==> src/rtl/rx_line_writer.sv <==
// Frames received UART bytes into LF-terminated lines for the echo FIFO,
// counting complete lines pending and recovering from FIFO-full / over-length lines.
module rx_line_writer #(
    parameter int unsigned              DATA_WIDTH = 8,
    parameter int unsigned              MAX_LINE   = 64,
    parameter logic [DATA_WIDTH-1:0]    LF_CODE    = 8'h0A,
    parameter bit                       STRIP_CR   = 1'b1,
    localparam int unsigned             LenW       = $clog2(MAX_LINE + 1)
) (
    input  logic                  clk,
    input  logic                  rst,
    input  logic                  done_rx,
    input  logic [DATA_WIDTH-1:0] data_rx,
    input  logic                  full,
    input  logic                  line_ack,
    input  logic                  clr_ovf,
    output logic                  wr_en_fifo,
    output logic [DATA_WIDTH-1:0] wr_data_fifo,
    output logic                  line_done,
    output logic [LenW-1:0]       line_len,
    output logic [7:0]            lines_pending,
    output logic                  line_valid,
    output logic                  overflow
);

    localparam logic [DATA_WIDTH-1:0] CrCode  = DATA_WIDTH'(8'h0D);
    localparam logic [LenW-1:0]       MaxLen  = LenW'(MAX_LINE);
    localparam logic [LenW-1:0]       LastCnt = LenW'(MAX_LINE - 1);

    typedef enum logic [1:0] {StIdle, StCollect, StDrop, StClose} state_e;

    state_e                state_q, state_d;
    logic [LenW-1:0]       count_q, count_d;
    logic                  lf_seen_q, lf_seen_d;
    logic                  wr_en_q, wr_en_d;
    logic [DATA_WIDTH-1:0] wr_data_q, wr_data_d;
    logic                  line_done_q, line_done_d;
    logic [LenW-1:0]       line_len_q, line_len_d;
    logic [7:0]            pend_q, pend_d;
    logic                  valid_q, valid_d;
    logic                  ovf_q, ovf_d;
    logic                  set_ovf;
    logic                  rx_valid;
    logic                  rx_lf;
    logic                  dec;

    // Stripped CR bytes behave as if no byte arrived at all.
    assign rx_valid = done_rx && !(STRIP_CR && (data_rx == CrCode));
    assign rx_lf    = (data_rx == LF_CODE);

    always_comb begin
        state_d     = state_q;
        count_d     = count_q;
        lf_seen_d   = lf_seen_q;
        wr_en_d     = 1'b0;
        wr_data_d   = wr_data_q;
        line_done_d = 1'b0;
        line_len_d  = line_len_q;
        set_ovf     = 1'b0;
        case (state_q)
            StIdle: begin
                if (rx_valid) begin
                    if (full) begin
                        set_ovf = 1'b1;
                        if (!rx_lf) state_d = StDrop;
                    end else if (rx_lf) begin
                        wr_en_d     = 1'b1;
                        wr_data_d   = LF_CODE;
                        line_done_d = 1'b1;
                        line_len_d  = LenW'(1);
                    end else begin
                        wr_en_d   = 1'b1;
                        wr_data_d = data_rx;
                        count_d   = LenW'(1);
                        state_d   = StCollect;
                    end
                end
            end
            StCollect: begin
                if (rx_valid) begin
                    if (full) begin
                        set_ovf   = 1'b1;
                        lf_seen_d = rx_lf;
                        state_d   = StClose;
                    end else if (rx_lf) begin
                        wr_en_d     = 1'b1;
                        wr_data_d   = LF_CODE;
                        line_done_d = 1'b1;
                        line_len_d  = count_q + LenW'(1);
                        count_d     = '0;
                        state_d     = StIdle;
                    end else if (count_q == LastCnt) begin
                        // Truncate: the terminator takes the last slot of the line.
                        wr_en_d     = 1'b1;
                        wr_data_d   = LF_CODE;
                        line_done_d = 1'b1;
                        line_len_d  = MaxLen;
                        set_ovf     = 1'b1;
                        count_d     = '0;
                        state_d     = StDrop;
                    end else begin
                        wr_en_d   = 1'b1;
                        wr_data_d = data_rx;
                        count_d   = count_q + LenW'(1);
                    end
                end
            end
            StClose: begin
                if (!full) begin
                    wr_en_d     = 1'b1;
                    wr_data_d   = LF_CODE;
                    line_done_d = 1'b1;
                    line_len_d  = count_q + LenW'(1);
                    count_d     = '0;
                    lf_seen_d   = 1'b0;
                    // An LF arriving in the closing cycle itself also ends the dropped tail.
                    state_d     = (lf_seen_q || (rx_valid && rx_lf)) ? StIdle : StDrop;
                end else if (rx_valid && rx_lf) begin
                    lf_seen_d = 1'b1;
                end
            end
            StDrop: begin
                if (rx_valid && rx_lf) state_d = StIdle;
            end
            default: state_d = StIdle;
        endcase
    end

    always_comb begin
        dec    = line_ack && (pend_q != 8'd0);
        pend_d = pend_q;
        if (line_done_d && !dec) begin
            if (pend_q != 8'hFF) pend_d = pend_q + 8'd1;
        end else if (!line_done_d && dec) begin
            pend_d = pend_q - 8'd1;
        end
        valid_d = (pend_d != 8'd0);
        ovf_d   = set_ovf ? 1'b1 : (clr_ovf ? 1'b0 : ovf_q);
    end

    always_ff @(posedge clk) begin
        if (rst) begin
            state_q     <= StIdle;
            count_q     <= '0;
            lf_seen_q   <= 1'b0;
            wr_en_q     <= 1'b0;
            wr_data_q   <= '0;
            line_done_q <= 1'b0;
            line_len_q  <= '0;
            pend_q      <= 8'd0;
            valid_q     <= 1'b0;
            ovf_q       <= 1'b0;
        end else begin
            state_q     <= state_d;
            count_q     <= count_d;
            lf_seen_q   <= lf_seen_d;
            wr_en_q     <= wr_en_d;
            wr_data_q   <= wr_data_d;
            line_done_q <= line_done_d;
            line_len_q  <= line_len_d;
            pend_q      <= pend_d;
            valid_q     <= valid_d;
            ovf_q       <= ovf_d;
        end
    end

    assign wr_en_fifo    = wr_en_q;
    assign wr_data_fifo  = wr_data_q;
    assign line_done     = line_done_q;
    assign line_len      = line_len_q;
    assign lines_pending = pend_q;
    assign line_valid    = valid_q;
    assign overflow      = ovf_q;

endmodule
==> config.mk <==
export PLATFORM = ihp-sg13g2
export DESIGN_NAME = rx_line_writer
export DESIGN_NICKNAME = d
export VERILOG_FILES = /design/src/rtl/rx_line_writer.sv
export SDC_FILE = /design/constraint.sdc
export NUM_CORES = 1
export LEC_CHECK = 0
export ABC_AREA = 1
export ABC_CLOCK_PERIOD_IN_PS = 1800
export BUFFER_PORTS_ARGS = -buffer_cell sg13g2_buf_2
export CAP_MARGIN = 10
export CORE_MARGIN = 25
export CORE_UTILIZATION = 35
export CTS_CLUSTER_SIZE = 8
export DETAILED_ROUTE_END_ITERATION = 7
export PLACE_DENSITY = 0.63
export SETUP_SLACK_MARGIN = 0.5
export SYNTH_ARGS = -nofsm -noshare
export SYNTH_HDL_FRONTEND = slang
export SYNTH_SLANG_ARGS = --single-unit
==> constraint.sdc <==
create_clock -name clk -period 1.8 [get_ports clk]
set_input_delay 0.18 -clock clk [delete_from_list [all_inputs] [get_ports clk]]
set_output_delay 0.18 -clock clk [all_outputs]
set_load 0.02 [all_outputs]
==> results of run 1 <==
-- synthesized netlist by cell type (all sizes together) (5+ instances only) --
cell type | n | area (um2)
nand2 | 52 | 410
nor2b | 6 | 58.1
inv | 37 | 210
a21oi | 24 | 234
nand2b | 6 | 54.4
nor2 | 44 | 345
nor3 | 10 | 112
dfrbpq | 37 | 1810
buf | 5 | 59.9
nand3 | 25 | 227
a22oi | 8 | 86.8
o21ai | 18 | 163
-- routing by layer --
layer	vias up	routed length, um	track usage [%]
Metal3	86	3600	7.07
Metal5	-	0	0
Metal1	1249	-	-
Metal4	0	454	0
Metal2	1069	5160	13.6
-- area by class of cell --
class / instances / area [um2]
clock buffer: 9 / 131
clock inverter: 3 / 16.3
fill: 650 / 5430
inverter: 37 / 221
multi-input combinational: 208 / 1980
sequential: 37 / 1830
tie: 37 / 269
timing repair buffer: 112 / 956
-- state kept, by name, indices dropped and copies added, names as in the netlist --
signal	flops
line_done	1
lines_pending	8
overflow	1
line_len	7
wr_en_fifo	1
state_q	2
wr_data_fifo	8
line_valid	1
count_q	7
lf_seen_q	1
-- cell families after synthesis --
logic type / synth area share, %
compound gates: 12.6
xor+xnor: 1.10
other cells: 0.183
buf+inv: 7.17
flops: 45.6
simple gates: 33.4
-- critical path: stages, from the launching register on --
cell	delay [ps]
dfrbpq_2	200
nand3_1	130
buf_1	110
nor3_2	80
nand4_1	110
nand2_1	70
nand2_2	60
nand2_2	40
nand2_2	90
buf_1	90
nand2_1	30
nor2_1	40
nor2_2	80
nand2_2	50
nor2b_2	60
nand2_2	50
nor2_2	60
a21oi_2	60
-- where the power goes --
group	switching (mW)	internal [mW]	total (mW)
Clock	0.197	0.188	0.386
Sequential	0.0717	1.28	1.35
Combinational	0.578	0.385	0.962
Total	0.846	1.85	2.70
-- metrics by stage --
stage	total power, mW	cells	area, um2	worst slack (ps)	hold WS (ps)
after floorplan	1.94	325	4240	399	277
after global placement	2.16	370	4600	135	285
after detailed placement	2.17	370	4600	161	289
after CTS	2.63	419	5140	357	107
after global routing	2.86	443	5400	165	102
final	2.70	443	5400	263	120
-- final timing paths --
check,start,to,slack (ps),cells past startpoint
max,count_q[2]$_SDFFE_PP0P_,line_valid$_SDFF_PP0_,260,17
min reg2reg,line_len[0]$_SDFFE_PP0P_,line_len[0]$_SDFFE_PP0P_,290,2
max reg2reg,count_q[2]$_SDFFE_PP0P_,line_valid$_SDFF_PP0_,260,17
min,rst,lines_pending[0]$_SDFF_PP0_,120,2
-- cells in the final DEF, fill, tap and decap left out, types with 2 or more instances in the layout --
cell type  Yosys  layout
a21oi_1       21      18
a21oi_2        3       6
a22oi_1        8       8
and2_1         3       3
and3_1         2       2
buf_1          3      63
buf_2          0      44
buf_4          1      11
buf_8          1       3
dfrbpq_1      37      29
dfrbpq_2       0       8
inv_1         34      35
inv_2          2       4
nand2_1       43      34
nand2_2        9      18
nand2b_1       6       6
nand3_1       25      25
nand4_1        4       4
nor2_1        37      31
nor2_2         7      13
nor2b_1        5       4
nor2b_2        1       2
nor3_1         7       4
nor3_2         3       6
o21ai_1       18      18
tiehi          1      37
xnor2_1        2       2
-- repair_timing --
action,CTS,global route
pin swaps,8,19
gates resized for setup,22,20
hold buffers,0,0
setup buffers,37,24
setup endpoints to repair,25,33
==> flow_summary.json, run 1 <==
{
  "synthToLayoutAreaGrowth_pct": 35.8,
  "status": "completed",
  "fp.dieH_um": 157,
  "power.density_nw_per_um2": 500,
  "tns_ps": 0,
  "nWellTaps": 0,
  "ant_nets": 0,
  "cp.required_ps": 1910,
  "fp-row-count": 27,
  "seq_area_frac_synth_pct": 45.6,
  "synth_cell_types": 31,
  "drive_gt1_share_pct": 26.4,
  "initial_core_util_pct": 36.7,
  "finalClockSkew_ps": 4.13,
  "routed_via_density": 5.43,
  "place.gp.congestion": 0.492,
  "worst_slew_pin_slew_ps": 286,
  "wl_um": 9210,
  "drt-pass1-iter-count": 7,
  "fmax_ghz": 0.651,
  "finalHoldViolCount": 0,
  "grt_max_degree": 9,
  "synth_cells": 289,
  "diodes": 0,
  "drv_fanout": 0,
  "rsz0062_at_grt": "true",
  "min_period_ps": 1540,
  "fin_util_pct": 49.8,
  "clkTransAtPathRegs_ps": 40,
  "timing.hold.worst.class": "in -> reg",
  "grt_antenna_before_repair": 0,
  "fp.dieW_um": 157,
  "ys_ff_latch": 37,
  "synth-warning-count": 1,
  "clkSinkCount": 37,
  "grt_pass1_vias": 2209,
  "ys.flop_type": "dfrbpq_1",
  "relSlewSlack_pct": 88.6,
  "port_buffers": 40,
  "slew_viol_final": 0,
  "cts_max_level": 3,
  "crit_arrival_ps": 1650,
  "critical_path_class": "reg -> reg",
  "cts_tree": "built",
  "drc_errors": 0,
  "vias": 2404,
  "cts_buffers": 9,
  "maxCapViolCount": 0,
  "coreArea_um2": 10800,
  "wire_per_inst_um": 20.8,
  "dp_hpwl_um": 6480,
  "io_pins": 41,
  "p_leak_nw": 362,
  "clock_path_buffers": 2,
  "clock_latency_ps": 230,
  "cts_root_buffer": "buf_4",
  "final_nets": 456,
  "avgSynthCellArea_um2": 13.7,
  "endpoint_kind": "flop",
  "worst_ir_drop_vdd_mv": 6.41,
  "dr.first_iter.drc_count": 167,
  "grt_pass1_wl_um": 13600,
  "min_period_over_period_pct": 85.4,
  "setup_viol": 0,
  "netlist_area_um2": 3970,
  "die_area_um2": 24500,
  "startpoint_type": "flop",
  "cp_max_fo": 5,
  "overflow": 0,
  "track_usage_pct": 4.97
}
No activity file was read; power rests on OpenSTA's default activity.
==> inputs of run 2 (changes only) <==
--- a/config.mk
+++ b/config.mk
@@ -6,7 +6,7 @@
 export NUM_CORES = 1
 export LEC_CHECK = 0
 export ABC_AREA = 1
-export ABC_CLOCK_PERIOD_IN_PS = 1800
+export ABC_CLOCK_PERIOD_IN_PS = 1510
 export BUFFER_PORTS_ARGS = -buffer_cell sg13g2_buf_2
 export CAP_MARGIN = 10
 export CORE_MARGIN = 25
@@ -15,6 +15,7 @@
 export DETAILED_ROUTE_END_ITERATION = 7
 export PLACE_DENSITY = 0.63
 export SETUP_SLACK_MARGIN = 0.5
+export SLEW_MARGIN = 20
 export SYNTH_ARGS = -nofsm -noshare
 export SYNTH_HDL_FRONTEND = slang
 export SYNTH_SLANG_ARGS = --single-unit
==> constraint.sdc (replaced) <==
create_clock -name clk -period 1.51 [get_ports clk]
set_input_delay 0.151 -clock clk [delete_from_list [all_inputs] [get_ports clk]]
set_output_delay 0.151 -clock clk [all_outputs]
set_load 0.02 [all_outputs]
==> flow_summary.json, run 2 (synthesis gave the netlist of run 1 again) <==
{
  "status": "completed",
  "worst_ir_drop_vdd_mv": 17.7,
  "fp.dieH_um": 157,
  "final_cell_mix": "47 x buf_1, 47 x buf_2, 37 x tiehi, 31 x inv_1, 29 x nor2_1",
  "critical_path_class": "reg -> reg",
  "place.gp.congestion": 0.503,
  "cts_tree": "built",
  "dp_hpwl_um": 6740,
  "io_pins": 41,
  "nWellTaps": 0,
  "drt-pass1-iter-count": 4,
  "min_period_ps": 1430,
  "coreArea_um2": 10800,
  "die_area_um2": 24500,
  "wl_um": 8840,
  "cpMaxStageDelayCell": "dfrbpq_2",
  "p_leak_nw": 362,
  "fin_util_pct": 49.2,
  "cp.required_ps": 1630,
  "relSlewSlack_pct": 92.4,
  "startpoint_type": "flop",
  "cts_hold_buf": 0,
  "finalClockSkew_ps": 8.16,
  "grt_pass1_vias": 2359,
  "fmax_ghz": 0.699,
  "vias": 2260,
  "slew_viol_final": 0,
  "grt_antenna_before_repair": 0,
  "fp-row-count": 27,
  "cp_max_fo": 6,
  "cp_common_cell": "nand2_2",
  "drive_gt1_share_pct": 31.8,
  "port_buffers": 40,
  "grt_max_degree": 9,
  "drc_errors": 0,
  "min_period_over_period_pct": 94.8,
  "ant_nets": 0,
  "power.density_nw_per_um2": 619,
  "drv_fanout": 0,
  "path_cells": "nand3_1 -> nor3_2 -> nand4_1 -> nand2_1 -> nand2_2 -> nand2_2 -> nand2_2 -> buf_1 -> a21oi_1 -> nand2b_1 -> nand3_1 -> nor2_2 -> a21oi_2",
  "rsz0062_at_grt": "true",
  "track_usage_pct": 5.22,
  "clock_latency_ps": 230,
  "setup_viol": 0,
  "initial_core_util_pct": 36.7,
  "clkTransAtPathRegs_ps": 40,
  "clock_path_buffers": 2,
  "cts_root_buffer": "buf_4",
  "dr.first_iter.drc_count": 102,
  "endpoint_kind": "flop",
  "maxCapViolCount": 0,
  "synthToLayoutAreaGrowth_pct": 34.0,
  "cts_buffers": 9,
  "max_stage_delay_ps": 200,
  "crit_arrival_ps": 1550,
  "finalHoldViolCount": 0,
  "overflow": 0,
  "worst_slew_pin_slew_ps": 191,
  "wire_per_inst_um": 20.6,
  "grt_pass1_wl_um": 14200,
  "diodes": 0,
  "final_nets": 437,
  "fp.dieW_um": 157,
  "report.power.total_mw": 3.29,
  "clkSinkCount": 37,
  "routed_via_density": 5.28,
  "cts_max_level": 3,
  "timing.hold.worst.class": "in -> reg"
}
run 2: final timing paths:
kind	cells past startpoint	startpoint	slack (ps)	end
worst max-delay path	13	count_q[2]$_SDFFE_PP0P_	80	line_valid$_SDFF_PP0_
worst min-delay path	3	data_rx[1]	90	wr_data_fifo[1]$_SDFFE_PP0P_
worst max register to register	13	count_q[2]$_SDFFE_PP0P_	80	line_valid$_SDFF_PP0_
worst min register to register	2	line_len[5]$_SDFFE_PP0P_	300	line_len[5]$_SDFFE_PP0P_
run 2: area by class of cell:
type                       instances  area [um2]
fill                             683        5500
multi-input combinational        208        2010
sequential                        37        1830
timing repair buffer              93         800
tie                               37         269
inverter                          37         236
clock buffer                      13         160
clock inverter                     3        16.3
run 2: repair_timing:
action,CTS,global route
gates resized for setup,29,8
setup buffers,20,6
setup endpoints to repair,36,36
pin swaps,16,12
run 2: layer usage:
layer / part of all wire (%) / track usage (%) / wire length (um)
Metal2: 57 / 14.0 / 5040
Metal3: 40 / 7.59 / 3560
Metal5: 0 / 0 / 0
Metal4: 2.7 / 0.0754 / 237
run 2: through the flow:
| stage | instances | hold WS (ps) | instance area (um2) | setup slack [ps] | TNS, ps |
|---|---|---|---|---|---|
| 4_1_cts | 422 | 80.3 | 5250 | 83.5 | 0 |
| 3_3_place_gp | 386 | 284 | 4810 | 16.8 | 0 |
| 2_1_floorplan | 325 | 243 | 4340 | 133 | 0 |
| 3_5_place_dp | 386 | 287 | 4810 | 26.8 | 0 |
| 5_1_grt | 428 | 62.9 | 5320 | -86.1 | -218 |
| 6_report | 428 | 94.6 | 5320 | 78.5 | 0 |
run 2: worst max-delay path, delay by kind of cell (launching register included):
| family | cells | cell delay [ps] |
|---|---|---|
| AOI/OAI and AO/OA | 2 | 110 |
| and+or+nand+nor | 10 | 900 |
| DFF | 1 | 200 |
| buffers and inverters | 1 | 100 |
run 2: power breakdown:
| group | internal [mW] | switching, mW |
|---|---|---|
| Sequential | 1.53 | 0.0807 |
| Clock | 0.254 | 0.245 |
| Combinational | 0.482 | 0.701 |
| Total | 2.27 | 1.03 |
==> inputs of run 3 (changes only) <==
--- a/config.mk
+++ b/config.mk
@@ -6,14 +6,14 @@
 export NUM_CORES = 1
 export LEC_CHECK = 0
 export ABC_AREA = 1
-export ABC_CLOCK_PERIOD_IN_PS = 1510
+export ABC_CLOCK_PERIOD_IN_PS = 1300
 export BUFFER_PORTS_ARGS = -buffer_cell sg13g2_buf_2
 export CAP_MARGIN = 10
 export CORE_MARGIN = 25
 export CORE_UTILIZATION = 35
 export CTS_CLUSTER_SIZE = 8
 export DETAILED_ROUTE_END_ITERATION = 7
-export PLACE_DENSITY = 0.63
+export PLACE_DENSITY = 0.65
 export SETUP_SLACK_MARGIN = 0.5
 export SLEW_MARGIN = 20
 export SYNTH_ARGS = -nofsm -noshare
==> constraint.sdc (replaced) <==
create_clock -name clk -period 1.3 [get_ports clk]
set_input_delay 0.13 -clock clk [delete_from_list [all_inputs] [get_ports clk]]
set_output_delay 0.13 -clock clk [all_outputs]
set_load 0.02 [all_outputs]
==> flow_summary.json, run 3 (synthesis gave the netlist of run 1 again) <==
{
  "status": "finished with violations",
  "violations": "setup timing",
  "tns_ps": -2810,
  "cp_max_fo": 4,
  "finalClockSkew_ps": 9.59,
  "drive_gt1_share_pct": 32.5,
  "crit_arrival_ps": 1660,
  "maxCapViolCount": 0,
  "startpoint_type": "flop",
  "relSlewSlack_pct": 92.7,
  "fmax_ghz": 0.646,
  "finalHoldViolCount": 0,
  "critical_path_class": "reg -> reg",
  "cts_buffers": 9,
  "initial_core_util_pct": 36.7,
  "clkSinkCount": 37,
  "drv_fanout": 0,
  "dr.first_iter.drc_count": 158,
  "power.density_nw_per_um2": 701,
  "port_buffers": 40,
  "final_nets": 512,
  "die_area_um2": 24500,
  "final_common_cell": "buf_1",
  "slew_viol_final": 0,
  "final_cells": 502,
  "min_period_over_period_pct": 119,
  "endpoint_kind": "flop",
  "timing.hold.worst.class": "in -> reg",
  "p_leak_nw": 329,
  "cts_tree": "built",
  "grt_antenna_before_repair": 0,
  "setup_viol": 23,
  "coreArea_um2": 10800,
  "final_cell_mix": "102 x buf_1, 49 x buf_2, 37 x tiehi, 31 x nand2_1, 29 x inv_1",
  "worstPathBufferInverterCount": 12,
  "routed_via_density": 5.04,
  "cts_max_level": 3,
  "cp.required_ps": 1410,
  "worst_ir_drop_vdd_mv": 14.8,
  "wire_per_inst_um": 20.0,
  "drt-pass1-iter-count": 4,
  "fillers": 599,
  "min_period_ps": 1550,
  "wl_metal4_um": 432,
  "track_usage_pct": 5.65,
  "clkTransAtPathRegs_ps": 50,
  "critPathTopFamily": "buffers and inverters",
  "io_pins": 41,
  "path_cells": "nand3_1 -> buf_1 -> buf_1 -> buf_1 -> buf_1 -> buf_1 -> buf_1 -> buf_1 -> buf_1 -> buf_1 -> buf_2 -> buf_8 -> buf_8 -> xnor2_1 -> nand3_1 -> a21oi_1",
  "cpMaxStageDelayCell": "dfrbpq_2",
  "grt_pass1_wl_um": 15500,
  "wl_um": 10000,
  "fp.dieH_um": 157,
  "wl_metal3_um": 3750,
  "dp_hpwl_um": 7270,
  "nWellTaps": 0,
  "cp_common_cell": "buf_1",
  "overflow": 0,
  "cts_root_buffer": "buf_4",
  "placed_cells": 446,
  "rsz0062_at_grt": "true",
  "metal2_length_um": 5850,
  "fp-row-count": 27,
  "max_stage_delay_ps": 200,
  "fin_ws_ps": -248,
  "grt_max_degree": 9,
  "synthToLayoutAreaGrowth_pct": 57.8,
  "place.gp.congestion": 0.490,
  "diodes": 0,
  "clock_path_buffers": 2,
  "vias": 2531,
  "drc_errors": 0,
  "grt_pass1_vias": 2566,
  "ant_nets": 0,
  "fp.dieW_um": 157,
  "reg2reg_slack_ps": -250,
  "worst_slew_pin_slew_ps": 184,
  "clock_latency_ps": 240
}
[run 3: cell types whose count changed in the layout (fill, tap and decap cells not counted), sizes merged]
cell,previous run,this run
buf,106,180
[run 3: power breakdown]
part	switching [mW]	internal (mW)	total (mW)
clock network	0.295	0.287	0.582
registers	0.0716	1.78	1.85
logic	0.963	1.00	1.96
total	1.33	3.06	4.39
[run 3: repair_timing]
| item | 4_1_cts | 5_1_grt |
|---|---|---|
| resized for setup | 38 | 44 |
| setup endpoints to repair | 38 | 44 |
| hold buffers | 0 | 0 |
| setup buffers | 28 | 13 |
| pin swaps | 27 | 23 |
[run 3: through the flow]
step                util, %  power, mW  setup slack (ps)  area [um2]  hold slack, ps
floorplan                 -       2.73             -75.3        4350             226
global placement       48.8       3.28              -178        5290             285
detailed placement     48.8       3.30              -193        5290             288
CTS                    54.7       4.18              -191        5920            61.5
global route           57.9       4.66              -359        6270            68.3
finish                 57.9       4.39              -248        6270            80.6
[run 3: worst register-to-register path, delay by kind of cell, from the launching register on]
| kind | cells | stage delay, ps |
|---|---|---|
| DFF | 1 | 200 |
| AOI/OAI and AO/OA | 1 | 70 |
| and+or+nand+nor | 2 | 210 |
| buffers and inverters | 12 | 840 |
| xor gates and xnor gates | 1 | 90 |
[run 3: area by class of cell]
type                            instances  area [um2]  share of cell area (%)
Sequential cell                        37        1830                    29.2
Clock buffer                           12         152                    2.43
Timing Repair Buffer                  168        1700                    27.2
Inverter                               37         250                    3.99
Multi-Input combinational cell        208        2050                    32.6
Tie cell                               37         269                    4.28
Clock inverter                          3        16.3                   0.260
[run 3: metal layers]
metal | up-vias | part of all wire [%] | GRT usage, %
Metal3 | 87 | 37 | 7.87
Metal2 | 1081 | 58 | 15.3
Metal4 | 0 | 4.3 | 0.358
Metal1 | 1363 | - | -
Metal5 | - | 0 | 0
[run 3: worst paths after layout]
kind | startpoint | end | cells after the start
max | count_q[1]$_SDFFE_PP0P_ | count_q[3]$_SDFFE_PP0P_ | 16
min | rst | lines_pending[3]$_SDFF_PP0_ | 2
max reg2reg | count_q[1]$_SDFFE_PP0P_ | count_q[3]$_SDFFE_PP0P_ | 16
min reg2reg | line_len[4]$_SDFFE_PP0P_ | line_len[4]$_SDFFE_PP0P_ | 2
